$ cat config.mk
export PLATFORM = ihp-sg13g2
export DESIGN_NAME = uart_rx_cfg_flat
export DESIGN_NICKNAME = d
export VERILOG_FILES = /design/src/rtl/uart_rx_cfg_if.sv /design/src/rtl/uart_rx_cfg.sv /design/src/flat_wrapper.sv
export SDC_FILE = /design/constraint.sdc
export NUM_CORES = 1
export LEC_CHECK = 0
export BUFFER_PORTS_ARGS = -buffer_cell sg13g2_buf_4
export CAP_MARGIN = 20
export CORE_ASPECT_RATIO = 0.75
export CORE_MARGIN = 20
export CORE_UTILIZATION = 50
export CTS_BUF_LIST = sg13g2_buf_16
export CTS_CLUSTER_DIAMETER = 200
export DETAILED_ROUTE_END_ITERATION = 12
export GPL_TIMING_DRIVEN = 0
export HOLD_SLACK_MARGIN = 0.05
export PLACE_DENSITY = 0.7
export REMOVE_ABC_BUFFERS = 1
export SKIP_CTS_REPAIR_TIMING = 1
export SLEW_MARGIN = 20
export SYNTH_ARGS = -nofsm -noshare
export SYNTH_HDL_FRONTEND = slang
export SYNTH_SLANG_ARGS = --single-unit
$ cat constraint.sdc
create_clock -name i_clk -period 3.9 [get_ports i_clk]
set_input_delay 0.78 -clock i_clk [delete_from_list [all_inputs] [get_ports i_clk]]
set_output_delay 0.78 -clock i_clk [all_outputs]
set_load 0.05 [all_outputs]
$ cat src/rtl/uart_rx_cfg_if.sv
// uart_rx_cfg_if
//   Bundle between the async serial pin, the UART receiver and the byte-stream
//   consumer. The receiver uses the master modport; the consumer (and
//   whatever drives the pin) uses the slave modport.
//   i_rx          serial input, idle high
//   o_data        last received data word (DATA_BITS wide)
//   o_valid       one-cycle pulse per completed frame
//   o_parity_err  parity mismatch for the frame in o_data
//   o_frame_err   a stop bit was sampled low
//   o_break       all data/parity bits low together with a framing error
//   o_busy        receiver is inside a frame
interface uart_rx_cfg_if #(
  parameter int DATA_BITS = 8
);
  logic                 i_rx;
  logic [DATA_BITS-1:0] o_data;
  logic                 o_valid;
  logic                 o_parity_err;
  logic                 o_frame_err;
  logic                 o_break;
  logic                 o_busy;

  modport master (
    input  i_rx,
    output o_data, o_valid, o_parity_err, o_frame_err, o_break, o_busy
  );

  modport slave (
    output i_rx,
    input  o_data, o_valid, o_parity_err, o_frame_err, o_break, o_busy
  );
endinterface

$ cat src/rtl/uart_rx_cfg.sv
// uart_rx_cfg
//   Parametrised UART receiver: DATA_BITS data bits LSB first, optional
//   even/odd parity, one or two stop bits. Each bit is decided by a 3-sample
//   majority vote around the bit centre, so a single-cycle glitch is ignored
//   and a too-short start pulse sends the receiver back to idle.
//   Ports:
//     i_clk    clock
//     i_reset  synchronous, active-high reset
//     bus      uart_rx_cfg_if master: i_rx in, data/valid/flags/busy out
module uart_rx_cfg #(
  parameter int CLK_PER_BIT = 5208,
  parameter int DATA_BITS   = 8,
  parameter int PARITY_MODE = 0,
  parameter int STOP_BITS   = 1,
  parameter int SYNC_STAGES = 2
) (
  input  logic          i_clk,
  input  logic          i_reset,
  uart_rx_cfg_if.master bus
);

  localparam int M     = CLK_PER_BIT / 2;
  localparam int CNT_W = $clog2(CLK_PER_BIT);

  localparam logic [CNT_W-1:0] CNT_LAST = CNT_W'(CLK_PER_BIT - 1);
  localparam logic [CNT_W-1:0] CNT_V0   = CNT_W'(M - 1);
  localparam logic [CNT_W-1:0] CNT_V1   = CNT_W'(M);
  localparam logic [CNT_W-1:0] CNT_DEC  = CNT_W'(M + 1);
  localparam logic [3:0]       DATA_LAST = 4'(DATA_BITS - 1);
  localparam logic [3:0]       STOP_LAST = 4'(STOP_BITS - 1);
  localparam logic             ODD_PAR   = (PARITY_MODE == 2);
  localparam logic             HAS_PAR   = (PARITY_MODE != 0);

  typedef enum logic [2:0] {
    S_IDLE,
    S_START,
    S_DATA,
    S_PARITY,
    S_STOP
  } state_t;

  state_t                 r_state;
  state_t                 w_next;
  logic [SYNC_STAGES-1:0] r_sync;
  logic                   w_rxS;
  logic [CNT_W-1:0]       r_cnt;
  logic [3:0]             r_bitCnt;
  logic                   r_vote0;
  logic                   r_vote1;
  logic                   w_bit;
  logic                   w_cntLast;
  logic                   w_cntDec;
  logic                   w_endFrame;
  logic                   w_busy;
  logic                   w_frameErr;
  logic [DATA_BITS-1:0]   r_shift;
  logic                   r_parBit;
  logic                   r_parErrP;
  logic                   r_frameErrP;
  logic [DATA_BITS-1:0]   r_data;
  logic                   r_valid;
  logic                   r_parityErr;
  logic                   r_frameErr;
  logic                   r_break;

  // Synchroniser resets to the idle level so reset never looks like a start.
  always_ff @(posedge i_clk) begin
    if (i_reset) r_sync <= '1;
    else         r_sync <= {r_sync[SYNC_STAGES-2:0], bus.i_rx};
  end

  assign w_rxS     = r_sync[SYNC_STAGES-1];
  assign w_cntLast = (r_cnt == CNT_LAST);
  assign w_cntDec  = (r_cnt == CNT_DEC);
  // Third vote is the live sample at the decision point.
  assign w_bit     = (r_vote0 & r_vote1) | (r_vote0 & w_rxS) | (r_vote1 & w_rxS);

  // State register.
  always_ff @(posedge i_clk) begin
    if (i_reset) r_state <= S_IDLE;
    else         r_state <= w_next;
  end

  // Next-state logic. The last stop bit ends at its decision point so that
  // the following start edge is always caught.
  always_comb begin
    w_next = r_state;
    case (r_state)
      S_IDLE:   if (!w_rxS) w_next = S_START;
      S_START: begin
        if (w_cntDec && w_bit) w_next = S_IDLE;
        else if (w_cntLast)    w_next = S_DATA;
      end
      S_DATA:   if (w_cntLast && (r_bitCnt == DATA_LAST))
                  w_next = HAS_PAR ? S_PARITY : S_STOP;
      S_PARITY: if (w_cntLast) w_next = S_STOP;
      S_STOP:   if (w_cntDec && (r_bitCnt == STOP_LAST)) w_next = S_IDLE;
      default:  w_next = S_IDLE;
    endcase
  end

  // Output/strobe decode.
  always_comb begin
    w_busy     = (r_state != S_IDLE);
    w_endFrame = (r_state == S_STOP) && w_cntDec && (r_bitCnt == STOP_LAST);
    w_frameErr = r_frameErrP | ~w_bit;
  end

  // Datapath: bit timer, votes, shift register, pending flags and the
  // registered results presented with o_valid.
  always_ff @(posedge i_clk) begin
    if (i_reset) begin
      r_cnt       <= '0;
      r_bitCnt    <= '0;
      r_vote0     <= 1'b0;
      r_vote1     <= 1'b0;
      r_shift     <= '0;
      r_parBit    <= 1'b0;
      r_parErrP   <= 1'b0;
      r_frameErrP <= 1'b0;
      r_data      <= '0;
      r_valid     <= 1'b0;
      r_parityErr <= 1'b0;
      r_frameErr  <= 1'b0;
      r_break     <= 1'b0;
    end else begin
      r_valid <= 1'b0;

      if (r_state == S_IDLE || w_cntLast) r_cnt <= '0;
      else                                r_cnt <= r_cnt + 1'b1;

      if (r_state != w_next) r_bitCnt <= '0;
      else if (w_cntLast)    r_bitCnt <= r_bitCnt + 1'b1;

      if (r_cnt == CNT_V0) r_vote0 <= w_rxS;
      if (r_cnt == CNT_V1) r_vote1 <= w_rxS;

      case (r_state)
        S_IDLE: begin
          if (w_next == S_START) begin
            r_parBit    <= 1'b0;
            r_parErrP   <= 1'b0;
            r_frameErrP <= 1'b0;
          end
        end
        S_DATA: begin
          if (w_cntDec) r_shift <= {w_bit, r_shift[DATA_BITS-1:1]};
        end
        S_PARITY: begin
          if (w_cntDec) begin
            r_parBit  <= w_bit;
            r_parErrP <= (^r_shift) ^ w_bit ^ ODD_PAR;
          end
        end
        S_STOP: begin
          if (w_cntDec && !w_bit) r_frameErrP <= 1'b1;
          if (w_endFrame) begin
            r_valid     <= 1'b1;
            r_data      <= r_shift;
            r_parityErr <= r_parErrP;
            r_frameErr  <= w_frameErr;
            r_break     <= (r_shift == '0) && !r_parBit && w_frameErr;
          end
        end
        default: ;
      endcase
    end
  end

  assign bus.o_data       = r_data;
  assign bus.o_valid      = r_valid;
  assign bus.o_parity_err = r_parityErr;
  assign bus.o_frame_err  = r_frameErr;
  assign bus.o_break      = r_break;
  assign bus.o_busy       = w_busy;

endmodule
$ cat src/flat_wrapper.sv
// flat-port wrapper written by rule: the top's interface ports become plain ports
module uart_rx_cfg_flat 
#(
  parameter int CLK_PER_BIT = 5208,
  parameter int DATA_BITS   = 8,
  parameter int PARITY_MODE = 0,
  parameter int STOP_BITS   = 1,
  parameter int SYNC_STAGES = 2
)
  (i_clk, i_reset, bus_i_rx, bus_o_data, bus_o_valid, bus_o_parity_err, bus_o_frame_err, bus_o_break, bus_o_busy);
  uart_rx_cfg_if #(.DATA_BITS(DATA_BITS)) bus_i ();
  input  logic i_clk;
  input  logic i_reset;
  input wire logic [$bits(bus_i.i_rx)-1:0] bus_i_rx;
  output wire logic [$bits(bus_i.o_data)-1:0] bus_o_data;
  output wire logic [$bits(bus_i.o_valid)-1:0] bus_o_valid;
  output wire logic [$bits(bus_i.o_parity_err)-1:0] bus_o_parity_err;
  output wire logic [$bits(bus_i.o_frame_err)-1:0] bus_o_frame_err;
  output wire logic [$bits(bus_i.o_break)-1:0] bus_o_break;
  output wire logic [$bits(bus_i.o_busy)-1:0] bus_o_busy;
  assign bus_i.i_rx = bus_i_rx;
  assign bus_o_data = bus_i.o_data;
  assign bus_o_valid = bus_i.o_valid;
  assign bus_o_parity_err = bus_i.o_parity_err;
  assign bus_o_frame_err = bus_i.o_frame_err;
  assign bus_o_break = bus_i.o_break;
  assign bus_o_busy = bus_i.o_busy;
  uart_rx_cfg #(.CLK_PER_BIT(CLK_PER_BIT), .DATA_BITS(DATA_BITS), .PARITY_MODE(PARITY_MODE), .STOP_BITS(STOP_BITS), .SYNC_STAGES(SYNC_STAGES)) u_core (.i_clk(i_clk), .i_reset(i_reset), .bus(bus_i));
endmodule
==> flow_summary_export.csv, run 1 <==
group,metric,value,unit
route,routed_wire_length_per_instance,21.5,um
finish,finalNetCount,349,
critical_path,cp.required,3.93,ns
outcome,outcome,"finished clean",
critical_path,worst_setup_path_end_kind,"register",
route,ant_nets,0,
power_and_ir_drop,power_density,210,nW/um^2
synth,avgSynthCellArea,16.7,sq um
sta,grt_setup_unrepaired,"false",
hold_path,hp-class,"reg -> reg",
finish,sequential_cell_area,2300,sq um
critical_path,critical_path.max_fanout,8,
critical_path,worstPathArrival,2.14,ns
clocking,path_clk_slew,0.02,ns
sta,drv_slew,0,
die,core_region_area,8690,sq um
critical_path,timing.rr.start,"u_core.r_cnt[9]",
hold_path,hold_start,"u_core.r_sync[0]",
global_routing,grt_start_max_net_pins,9,
die,fp.dieArea,18400,sq um
route,drcViolationCount,0,
die,die_w,150,um
finish,post-route-cell-area,5500,sq um
die,rows,21,
critical_path,r2r_end,"u_core.bus.o_data[3]",
sta,worst_clock_skew,0.00225,ns
global_routing,first_global_vias,1988,
synth,postSynthCellCount,272,
global_routing,total_routing_resource_utilization_after_global_routing,0.0573,
placed_design,hpwlAfterDp,5580,um
hold_path,whs_path_depth,1,
synth,syn_area,4540,sq um
route,routed_wl,7400,um
die,n_tap_cell,0,
sta,timing.final.crit_period,2.11,ns
placed_design,place.gp.congestion,0.472,
power_and_ir_drop,peakVddDrop,2480,uV
synth,synth.top_cell.area_share,0.507,
sta,final_hold_viol_count,0,
finish,multi_input_comb_area,2070,sq um
sta,totalNegativeSetupSlack,0,ns
route,vias,1985,
synth,cell_taking_the_most_area_after_synthesis,"dfrbpq_1",
finish,area_growth_syn_to_layout,21.0,%
sta,min_period_over_period,0.541,
synth,yosysWarningCount,1,
sta,timing.max_slew.rel_slack,0.855,
critical_path,rrSetupSlack,2.38,ns
critical_path,critical_path.startpoint_type,"input pin",
power_and_ir_drop,leakage,230,nW
critical_path,setup.worst_path.class,"in -> reg",
die,pin_count,16,
clocking,numCtsBuffers,9,
global_routing,grt_pass1_wl,12000,um
finish,drive_gt1_frac,0.0812,
sta,tightest_slew,0.365,ns
clocking,ctsLongestPathBuffers,2,
power_and_ir_drop,totalPowerFinal,1.15,mW
synth,post_synthesis_cell_type_count,29,
synth,synth_area_leaders,"dfrbpq_1, nand2_1, a21oi_1",
hold_path,holdPathEnd,"u_core.r_sync[1]",
synth,synth_flop_cell,"dfrbpq_1",
die,floorplan.initialDensity,0.523,
synth,yosys_register_bits,47,
global_routing,gr-total-overflow,0,
sta,finalSetupViolCount,0,
sta,fmax,0.474,GHz
job,max_cap_violations,0,
sta,drv_fanout,0,
global_routing,antenna_found_initial,0,
route,dr.pass1.iters,4,
route,drtIter0Drc,91,
clocking,clock-sinks,47,
critical_path,depth_of_the_most_critical_reg_to_reg_path,7,
placed_design,total_cell_area_at_the_placement_stage,5090,sq um
die,die-height,123,um
placed_design,portBuffers,15,
clocking,cts_tree,"done",
clocking,ctsRootBufferMaster,"buf_16",
finish,antennaDiodeCount,0,
synth,sequential_share_of_the_synthesized_area,0.507,
clocking,cts-htree-levels,3,
finish,fill_cell_total_of_the_finished_layout,435,
route,via_per_inst,5.75,
clocking,worstSkewPairLatency,0.16,ns
## flip-flops by register name (all words and copies together) (netlist names)
signal / cells
u_core.r_frameErrP: 1
u_core.r_cnt: 13
u_core.r_vote1: 1
u_core.r_bitCnt: 4
u_core.bus.o_frame_err: 1
u_core.bus.o_parity_err: 1
u_core.bus.o_valid: 1
u_core.r_shift: 8
u_core.bus.o_break: 1
u_core.r_parBit: 1
u_core.bus.o_data: 8
u_core.r_state: 3
u_core.r_parErrP: 1
u_core.r_sync: 2
u_core.r_vote0: 1
## placed cells by master (no fill, tap or decap), types with 6 or more instances in the layout
cell type / synthesis / final
dfrbpq_1: 47 / 47
tiehi: 1 / 47
nand2_1: 33 / 33
nor2_1: 24 / 24
a21oi_1: 24 / 24
and2_1: 18 / 18
buf_4: 1 / 15
nand3_1: 14 / 14
inv_1: 12 / 13
xnor2_1: 13 / 13
nand4_1: 12 / 12
mux2_1: 12 / 12
buf_1: 8 / 12
nor3_1: 9 / 9
buf_16: 0 / 9
nand2b_1: 8 / 8
xor2_1: 6 / 6
## through the flow
stage	utilization	worst slack [ns]	hold WS, ns	cells
finish	0.633	1.79	0.283	345
global route	0.633	1.64	0.303	345
CTS	0.633	1.76	0.287	345
detailed placement	0.585	1.58	0.278	335
global placement	0.575	1.82	0.268	323
floorplan	-	2.28	0.266	308
## worst max-delay path, cell delays in order
cell	delay, ns
buf_4	0.05
buf_1	0.13
buf_1	0.17
inv_1	0.10
buf_1	0.18
buf_1	0.21
nand3_1	0.11
buf_1	0.14
buf_1	0.17
nor2_1	0.09
## final cells by class
class,instances,area share
repair buffers,27,0.0554
tie cells,47,0.0620
multi-input cells,202,0.377
clock buffers,9,0.0742
flip-flops and latches,47,0.419
inverters,12,0.0119
clock inverters,1,0.000990
## how the worst max path moves through the flow
| stage | slack [ns] | end | cells after the start | startpoint |
|---|---|---|---|---|
| 6_report | 1.79 | u_core.r_cnt[6] | 10 | i_reset |
| 3_5_place_dp | 1.58 | u_core.r_cnt[6] | 10 | i_reset |
| 2_1_floorplan | 2.28 | u_core.bus.o_data[0] | 5 | u_core.r_cnt[9] |
| 5_1_grt | 1.64 | u_core.r_cnt[6] | 10 | i_reset |
| 4_1_cts | 1.76 | u_core.r_cnt[6] | 10 | i_reset |
| 3_3_place_gp | 1.82 | u_core.bus.o_data[2] | 5 | u_core.r_cnt[9] |
## cell usage after synthesis, types with 6 or more instances
library cell / n
xor2_1: 6
nand2b_1: 8
nor2_1: 24
nand3_1: 14
dfrbpq_1: 47
mux2_1: 12
inv_1: 12
and2_1: 18
nor3_1: 9
xnor2_1: 13
a21oi_1: 24
nand4_1: 12
buf_1: 8
nand2_1: 33
## layer usage
| layer | routed length, um | GRT usage | up-vias |
|---|---|---|---|
| Metal3 | 3400 | 0.0967 | 37 |
| Metal5 | 0 | 0 | - |
| Metal1 | - | - | 1073 |
| Metal2 | 3840 | 0.136 | 875 |
| Metal4 | 157 | 0.000487 | 0 |
## power by group
part | total, mW | switching [mW] | internal, mW
logic | 0.0203 | 0.0153 | 0.00496
registers | 0.655 | 0.000858 | 0.654
clock network | 0.480 | 0.144 | 0.336
total | 1.15 | 0.160 | 0.994
## cell families after synthesis
logic type	after synthesis	synth area share
buf+inv	22	0.0355
xor+xnor	19	0.0607
mux	12	0.0479
compound gates	36	0.0782
other cells	1	0.00160
flops	47	0.507
simple gates	135	0.269
No activity file was read; power rests on OpenSTA's default activity.
==> inputs of run 2 (changes only) <==
- PLACE_DENSITY: 0.7 -> 0.72
- clock period: 3.9 -> 1.83 ns (I/O delays scaled with it)
==> run 2 against run 1 <==
Net effect:
- die area unchanged
- combinational power is 120% higher
- largest power group unchanged
- setup slack got worse by 1.6 ns
- clock skew hardly changed
- register-to-register slack got worse by 2.2 ns
- routed wire length up 1.3%
==> flow_summary_export.csv, run 2 (synthesized netlist as in run 1, its figures left out) <==
group,metric,value,unit
critical_path,critical_path.max_fanout,8,
finish,drive_gt1_frac,0.0870,
critical_path,rrSetupSlack,0.18,ns
placed_design,numPlacedInstances,335,
die,core_region_area,8690,sq um
global_routing,grt_pass1_wl,12600,um
finish,area_growth_syn_to_layout,21.1,%
die,die_w,150,um
power_and_ir_drop,switching_share,0.137,
placed_design,hpwlAfterDp,5650,um
placed_design,place.gp.congestion,0.471,
route,routed_wire_length_per_instance,21.7,um
sta,drv_slew,0,
global_routing,antenna_found_initial,0,
die,pin_count,16,
global_routing,total_routing_resource_utilization_after_global_routing,0.0596,
placed_design,placement.setup.worst_slack,-0.0660,ns
critical_path,critical_path.cell_chain,"inv_1 > nor4_2 > buf_1 > nand4_1 > buf_1 > buf_1 > mux2_1 > and2_1",
sta,timing.max_slew.rel_slack,0.856,
global_routing,gr-total-overflow,0,
job,max_cap_violations,0,
route,drtIter0Drc,121,
sta,min_period_over_period,0.900,
outcome,outcome,"finished clean",
power_and_ir_drop,power.combinational.fraction,0.018,
critical_path,critPathMaxStageDelay,0.23,ns
sta,final_hold_viol_count,0,
power_and_ir_drop,power_density,446,nW/um^2
finish,largest-register,"u_core.r_cnt",
critical_path,setup.worst_path.class,"reg -> reg",
sta,totalNegativeSetupSlack,0,ns
clocking,path_clk_slew,0.02,ns
critical_path,crit_path_top_delay_cell,"dfrbpq_1",
clocking,ctsLongestPathBuffers,2,
hold_path,hold_start,"u_core.r_sync[0]",
hold_path,hp-class,"reg -> reg",
route,dr.pass1.iters,4,
finish,final_cell_count_no_fill,345,
critical_path,worstPathArrival,1.69,ns
power_and_ir_drop,totalPowerFinal,2.46,mW
die,die-height,123,um
clocking,clock-sinks,47,
route,vias,1976,
finish,finalNetCount,349,
die,n_tap_cell,0,
finish,antennaDiodeCount,0,
global_routing,grt_start_max_net_pins,9,
critical_path,worst_setup_path_end_kind,"register",
global_routing,first_global_vias,2131,
critical_path,critical_path.startpoint_type,"register",
sta,tightest_slew,0.361,ns
sta,drv_fanout,0,
route,drcViolationCount,0,
sta,fmax,0.607,GHz
die,floorplan.initialDensity,0.523,
critical_path,cp.required,1.88,ns
power_and_ir_drop,power.sequential.fraction,0.568,
sta,grt_setup_unrepaired,"false",
finish,post-route-cell-area,5500,sq um
placed_design,portBuffers,15,
clocking,cts_tree,"done",
power_and_ir_drop,clockPowerShare,0.414,
die,rows,21,
die,fp.dieArea,18400,sq um
sta,finalSetupViolCount,0,
clocking,cts-htree-levels,3,
route,ant_nets,0,
sta,postLayoutSetupSlackWorst,0.184,ns
power_and_ir_drop,leakage,231,nW
critical_path,timing.rr.start,"u_core.r_cnt[9]",
route,routed_wl,7500,um
finish,largest_register_ffs,13,
power_and_ir_drop,net-switching-power,0.337,mW
critical_path,cpMostUsedCell,"buf_1",
sta,timing.final.crit_period,1.65,ns
placed_design,total_cell_area_at_the_placement_stage,5090,sq um
clocking,numCtsBuffers,9,
sta,worst_clock_skew,0.00204,ns
critical_path,worstSetupStartpoint,"u_core.r_cnt[9]",
power_and_ir_drop,intPower,2.12,mW
power_and_ir_drop,peakVddDrop,5710,uV
finish,layout_common_cells,"dfrbpq_1, tiehi, nand2_1, nor2_1, a21oi_1",
clocking,ctsRootBufferMaster,"buf_16",
clocking,worstSkewPairLatency,0.16,ns
route,via_per_inst,5.73,
run 2: cell count changes in the layout (fill, tap and decap cells not counted):
cell,change
buf_2,+2
buf_1,-2
run 2: final timing paths:
| kind | to | depth (start not counted) |
|---|---|---|
| setup / recovery | u_core.bus.o_data[0] | 8 |
| hold / removal | u_core.r_sync[1] | 1 |
| setup reg to reg | u_core.bus.o_data[0] | 8 |
| hold reg to reg | u_core.r_sync[1] | 1 |
run 2: layout make-up:
type                       instances  area [sq um]
sequential                        47          2300
clock inverter                     1          5.44
timing repair buffer              27           308
clock buffer                       9           408
multi-input combinational        202          2070
tie                               47           341
fill                             432          3180
inverter                          12          65.3
run 2: stage by stage:
step / util / hold WS (ns)
2_1_floorplan: - / 0.266
3_3_place_gp: 0.575 / 0.268
3_5_place_dp: 0.585 / 0.274
4_1_cts: 0.633 / 0.277
5_1_grt: 0.633 / 0.286
6_report: 0.633 / 0.280
run 2: layer usage:
layer   vias to the layer above  routed length, um  track usage
Metal4                        0                160     0.000974
Metal5                        -                  0            0
Metal3                       36               3480        0.104
Metal2                      866               3850        0.136
Metal1                     1074                  -            -
run 2: worst max-delay path: cells and delay by family (launching register included):
| family | cells | cell delay (ns) |
|---|---|---|
| flip-flops | 1 | 0.23 |
| buffers and inverters | 4 | 0.69 |
| multiplexers | 1 | 0.16 |
| AND/OR/NAND/NOR | 3 | 0.42 |
run 2: power by group through the flow:
stage          Combinational, mW  Clock, mW  Sequential (mW)
2_1_floorplan             0.0234          0             1.41
3_3_place_gp              0.0354          0             1.41
3_5_place_dp              0.0418          0             1.41
4_1_cts                   0.0419       1.04             1.39
5_1_grt                   0.0505       1.07             1.39
6_report                  0.0440       1.02             1.40
==> inputs of run 3 (changes only) <==
- CELL_PAD_IN_SITES_DETAIL_PLACEMENT: unset -> 1
- CELL_PAD_IN_SITES_GLOBAL_PLACEMENT: unset -> 1
- CORE_UTILIZATION: 50 -> 44
- GPL_TIMING_DRIVEN: 0 -> unset
- PLACE_DENSITY: 0.72 -> unset
- PLACE_DENSITY_LB_ADDON: unset -> 0.1
==> run 3 against run 2 <==
Net effect:
- sequential share of layout area rose by 0.14 points
- die area is 9.5% higher
- power is 0.21% lower
- setup slack improved by 0.086 ns
- via count fell by 1.1%
- clock skew rose by 0.00082 ns
- critical path depth down 2
- largest power group unchanged
- highest routed layer is now Metal5
==> flow_summary_export.csv, run 3 (synthesized netlist as in run 1, its figures left out) <==
group,metric,value,unit
die,core_region_area,9740,sq um
sta,totalNegativeSetupSlack,0,ns
power_and_ir_drop,leakage,261,nW
placed_design,hpwlAfterDp,6040,um
sta,finalSetupViolCount,0,
critical_path,critical_path.max_fanout,8,
finish,fill_cell_total_of_the_finished_layout,636,
finish,drive_gt1_frac,0.0816,
critical_path,critPathMaxStageDelay,0.29,ns
global_routing,first_global_vias,2150,
finish,largest-register,"u_core.r_cnt",
power_and_ir_drop,switching_share,0.136,
global_routing,gr-total-overflow,0,
job,max_cap_violations,0,
route,via_per_inst,5.70,
global_routing,grt_start_max_net_pins,9,
route,vias,1954,
finish,layout_common_cells,"dfrbpq_1, tiehi, nand2_1, nor2_1, a21oi_1",
hold_path,hp-class,"reg -> reg",
die,n_tap_cell,0,
clocking,path_clk_slew,0.02,ns
route,routed_wl,7880,um
finish,area_growth_syn_to_layout,20.7,%
sta,timing.max_slew.rel_slack,0.853,
sta,worst_clock_skew,0.00287,ns
global_routing,grt_pass1_wl,13100,um
clocking,cts_tree,"done",
clocking,numCtsBuffers,9,
sta,min_period_over_period,0.853,
die,pin_count,16,
clocking,ctsLongestPathBuffers,2,
critical_path,crit_path_top_delay_cell,"nor4_2",
power_and_ir_drop,totalPowerFinal,2.45,mW
critical_path,worst_setup_path_end_kind,"register",
placed_design,portBuffers,15,
route,ant_nets,0,
clocking,clock-sinks,47,
power_and_ir_drop,peakVddDrop,4770,uV
power_and_ir_drop,power_density,447,nW/um^2
finish,finalNetCount,347,
die,die_w,157,um
route,drcViolationCount,0,
critical_path,critical_path.startpoint_type,"register",
sta,fmax,0.641,GHz
clocking,ctsRootBufferMaster,"buf_16",
critical_path,cp.required,1.87,ns
sta,tightest_slew,0.370,ns
power_and_ir_drop,clockPowerShare,0.414,
critical_path,worstPathArrival,1.60,ns
critical_path,critical_path.cell_chain,"nand3b_1 > nor4_2 > nand4_1 > buf_1 > mux2_1 > and2_1",
global_routing,antenna_found_initial,0,
clocking,cts-htree-levels,3,
die,floorplan.initialDensity,0.466,
placed_design,place.gp.congestion,0.474,
sta,timing.final.crit_period,1.56,ns
sta,final_hold_viol_count,0,
power_and_ir_drop,power.combinational.fraction,0.017,
sta,drv_slew,0,
placed_design,total_cell_area_at_the_placement_stage,5070,sq um
finish,fin_util,0.563,
die,die-height,128,um
critical_path,setup.worst_path.class,"reg -> reg",
die,rows,22,
route,routed_wire_length_per_instance,23.0,um
route,dr.pass1.iters,4,
finish,largest_register_ffs,13,
finish,antennaDiodeCount,0,
placed_design,placement.setup.worst_slack,0.296,ns
finish,post-route-cell-area,5480,sq um
sta,grt_setup_unrepaired,"false",
power_and_ir_drop,intPower,2.12,mW
sta,drv_fanout,0,
route,drtIter0Drc,141,
power_and_ir_drop,net-switching-power,0.334,mW
clocking,worstSkewPairLatency,0.16,ns
power_and_ir_drop,power.sequential.fraction,0.569,
sta,postLayoutSetupSlackWorst,0.270,ns
global_routing,total_routing_resource_utilization_after_global_routing,0.0571,
outcome,outcome,"finished clean",
die,fp.dieArea,20100,sq um
run 3: worst paths after layout:
kind	end	slack, ns	depth (start not counted)	from
worst min register to register	u_core.r_sync[1]	0.28	1	u_core.r_sync[0]
worst max register to register	u_core.bus.o_data[6]	0.27	6	u_core.r_cnt[0]
worst min-delay path	u_core.r_sync[1]	0.28	1	u_core.r_sync[0]
worst max-delay path	u_core.bus.o_data[6]	0.27	6	u_core.r_cnt[0]
run 3: cell type report:
cell class	instances	area [sq um]	share of cell area
flip-flops and latches	47	2300	0.420
multi-input cells	202	2070	0.378
clock buffers	9	408	0.0744
tie cells	47	341	0.0622
repair buffers	25	290	0.0529
inverters	12	65.3	0.0119
clock inverters	1	5.44	0.000992
run 3: power by group through the flow:
stage	combinational, mW	clock [mW]	sequential, mW
after floorplan	0.0234	0	1.41
after CTS	0.0408	1.03	1.40
after detailed placement	0.0403	0	1.41
after global routing	0.0483	1.06	1.40
after global placement	0.0405	0	1.41
final	0.0415	1.01	1.40
run 3: metal layers:
layer | global-route usage | up-vias | routed length [um]
Metal2 | 0.135 | 853 | 4030
Metal4 | 0 | 3 | 149
Metal3 | 0.0973 | 30 | 3700
Metal1 | - | 1068 | -
Metal5 | 0 | - | 4
run 3: worst max-delay path: cells and delay by family (launching register included):
kind | cells | cell delay, ns
mux | 1 | 0.19
flops | 1 | 0.26
simple gates | 4 | 0.75
buf+inv | 1 | 0.25
run 3: per-stage QoR:
step / cells / hold WS (ns)
floorplan: 308 / 0.266
global placement: 333 / 0.269
detailed placement: 333 / 0.276
CTS: 343 / 0.284
global route: 343 / 0.289
finish: 343 / 0.283
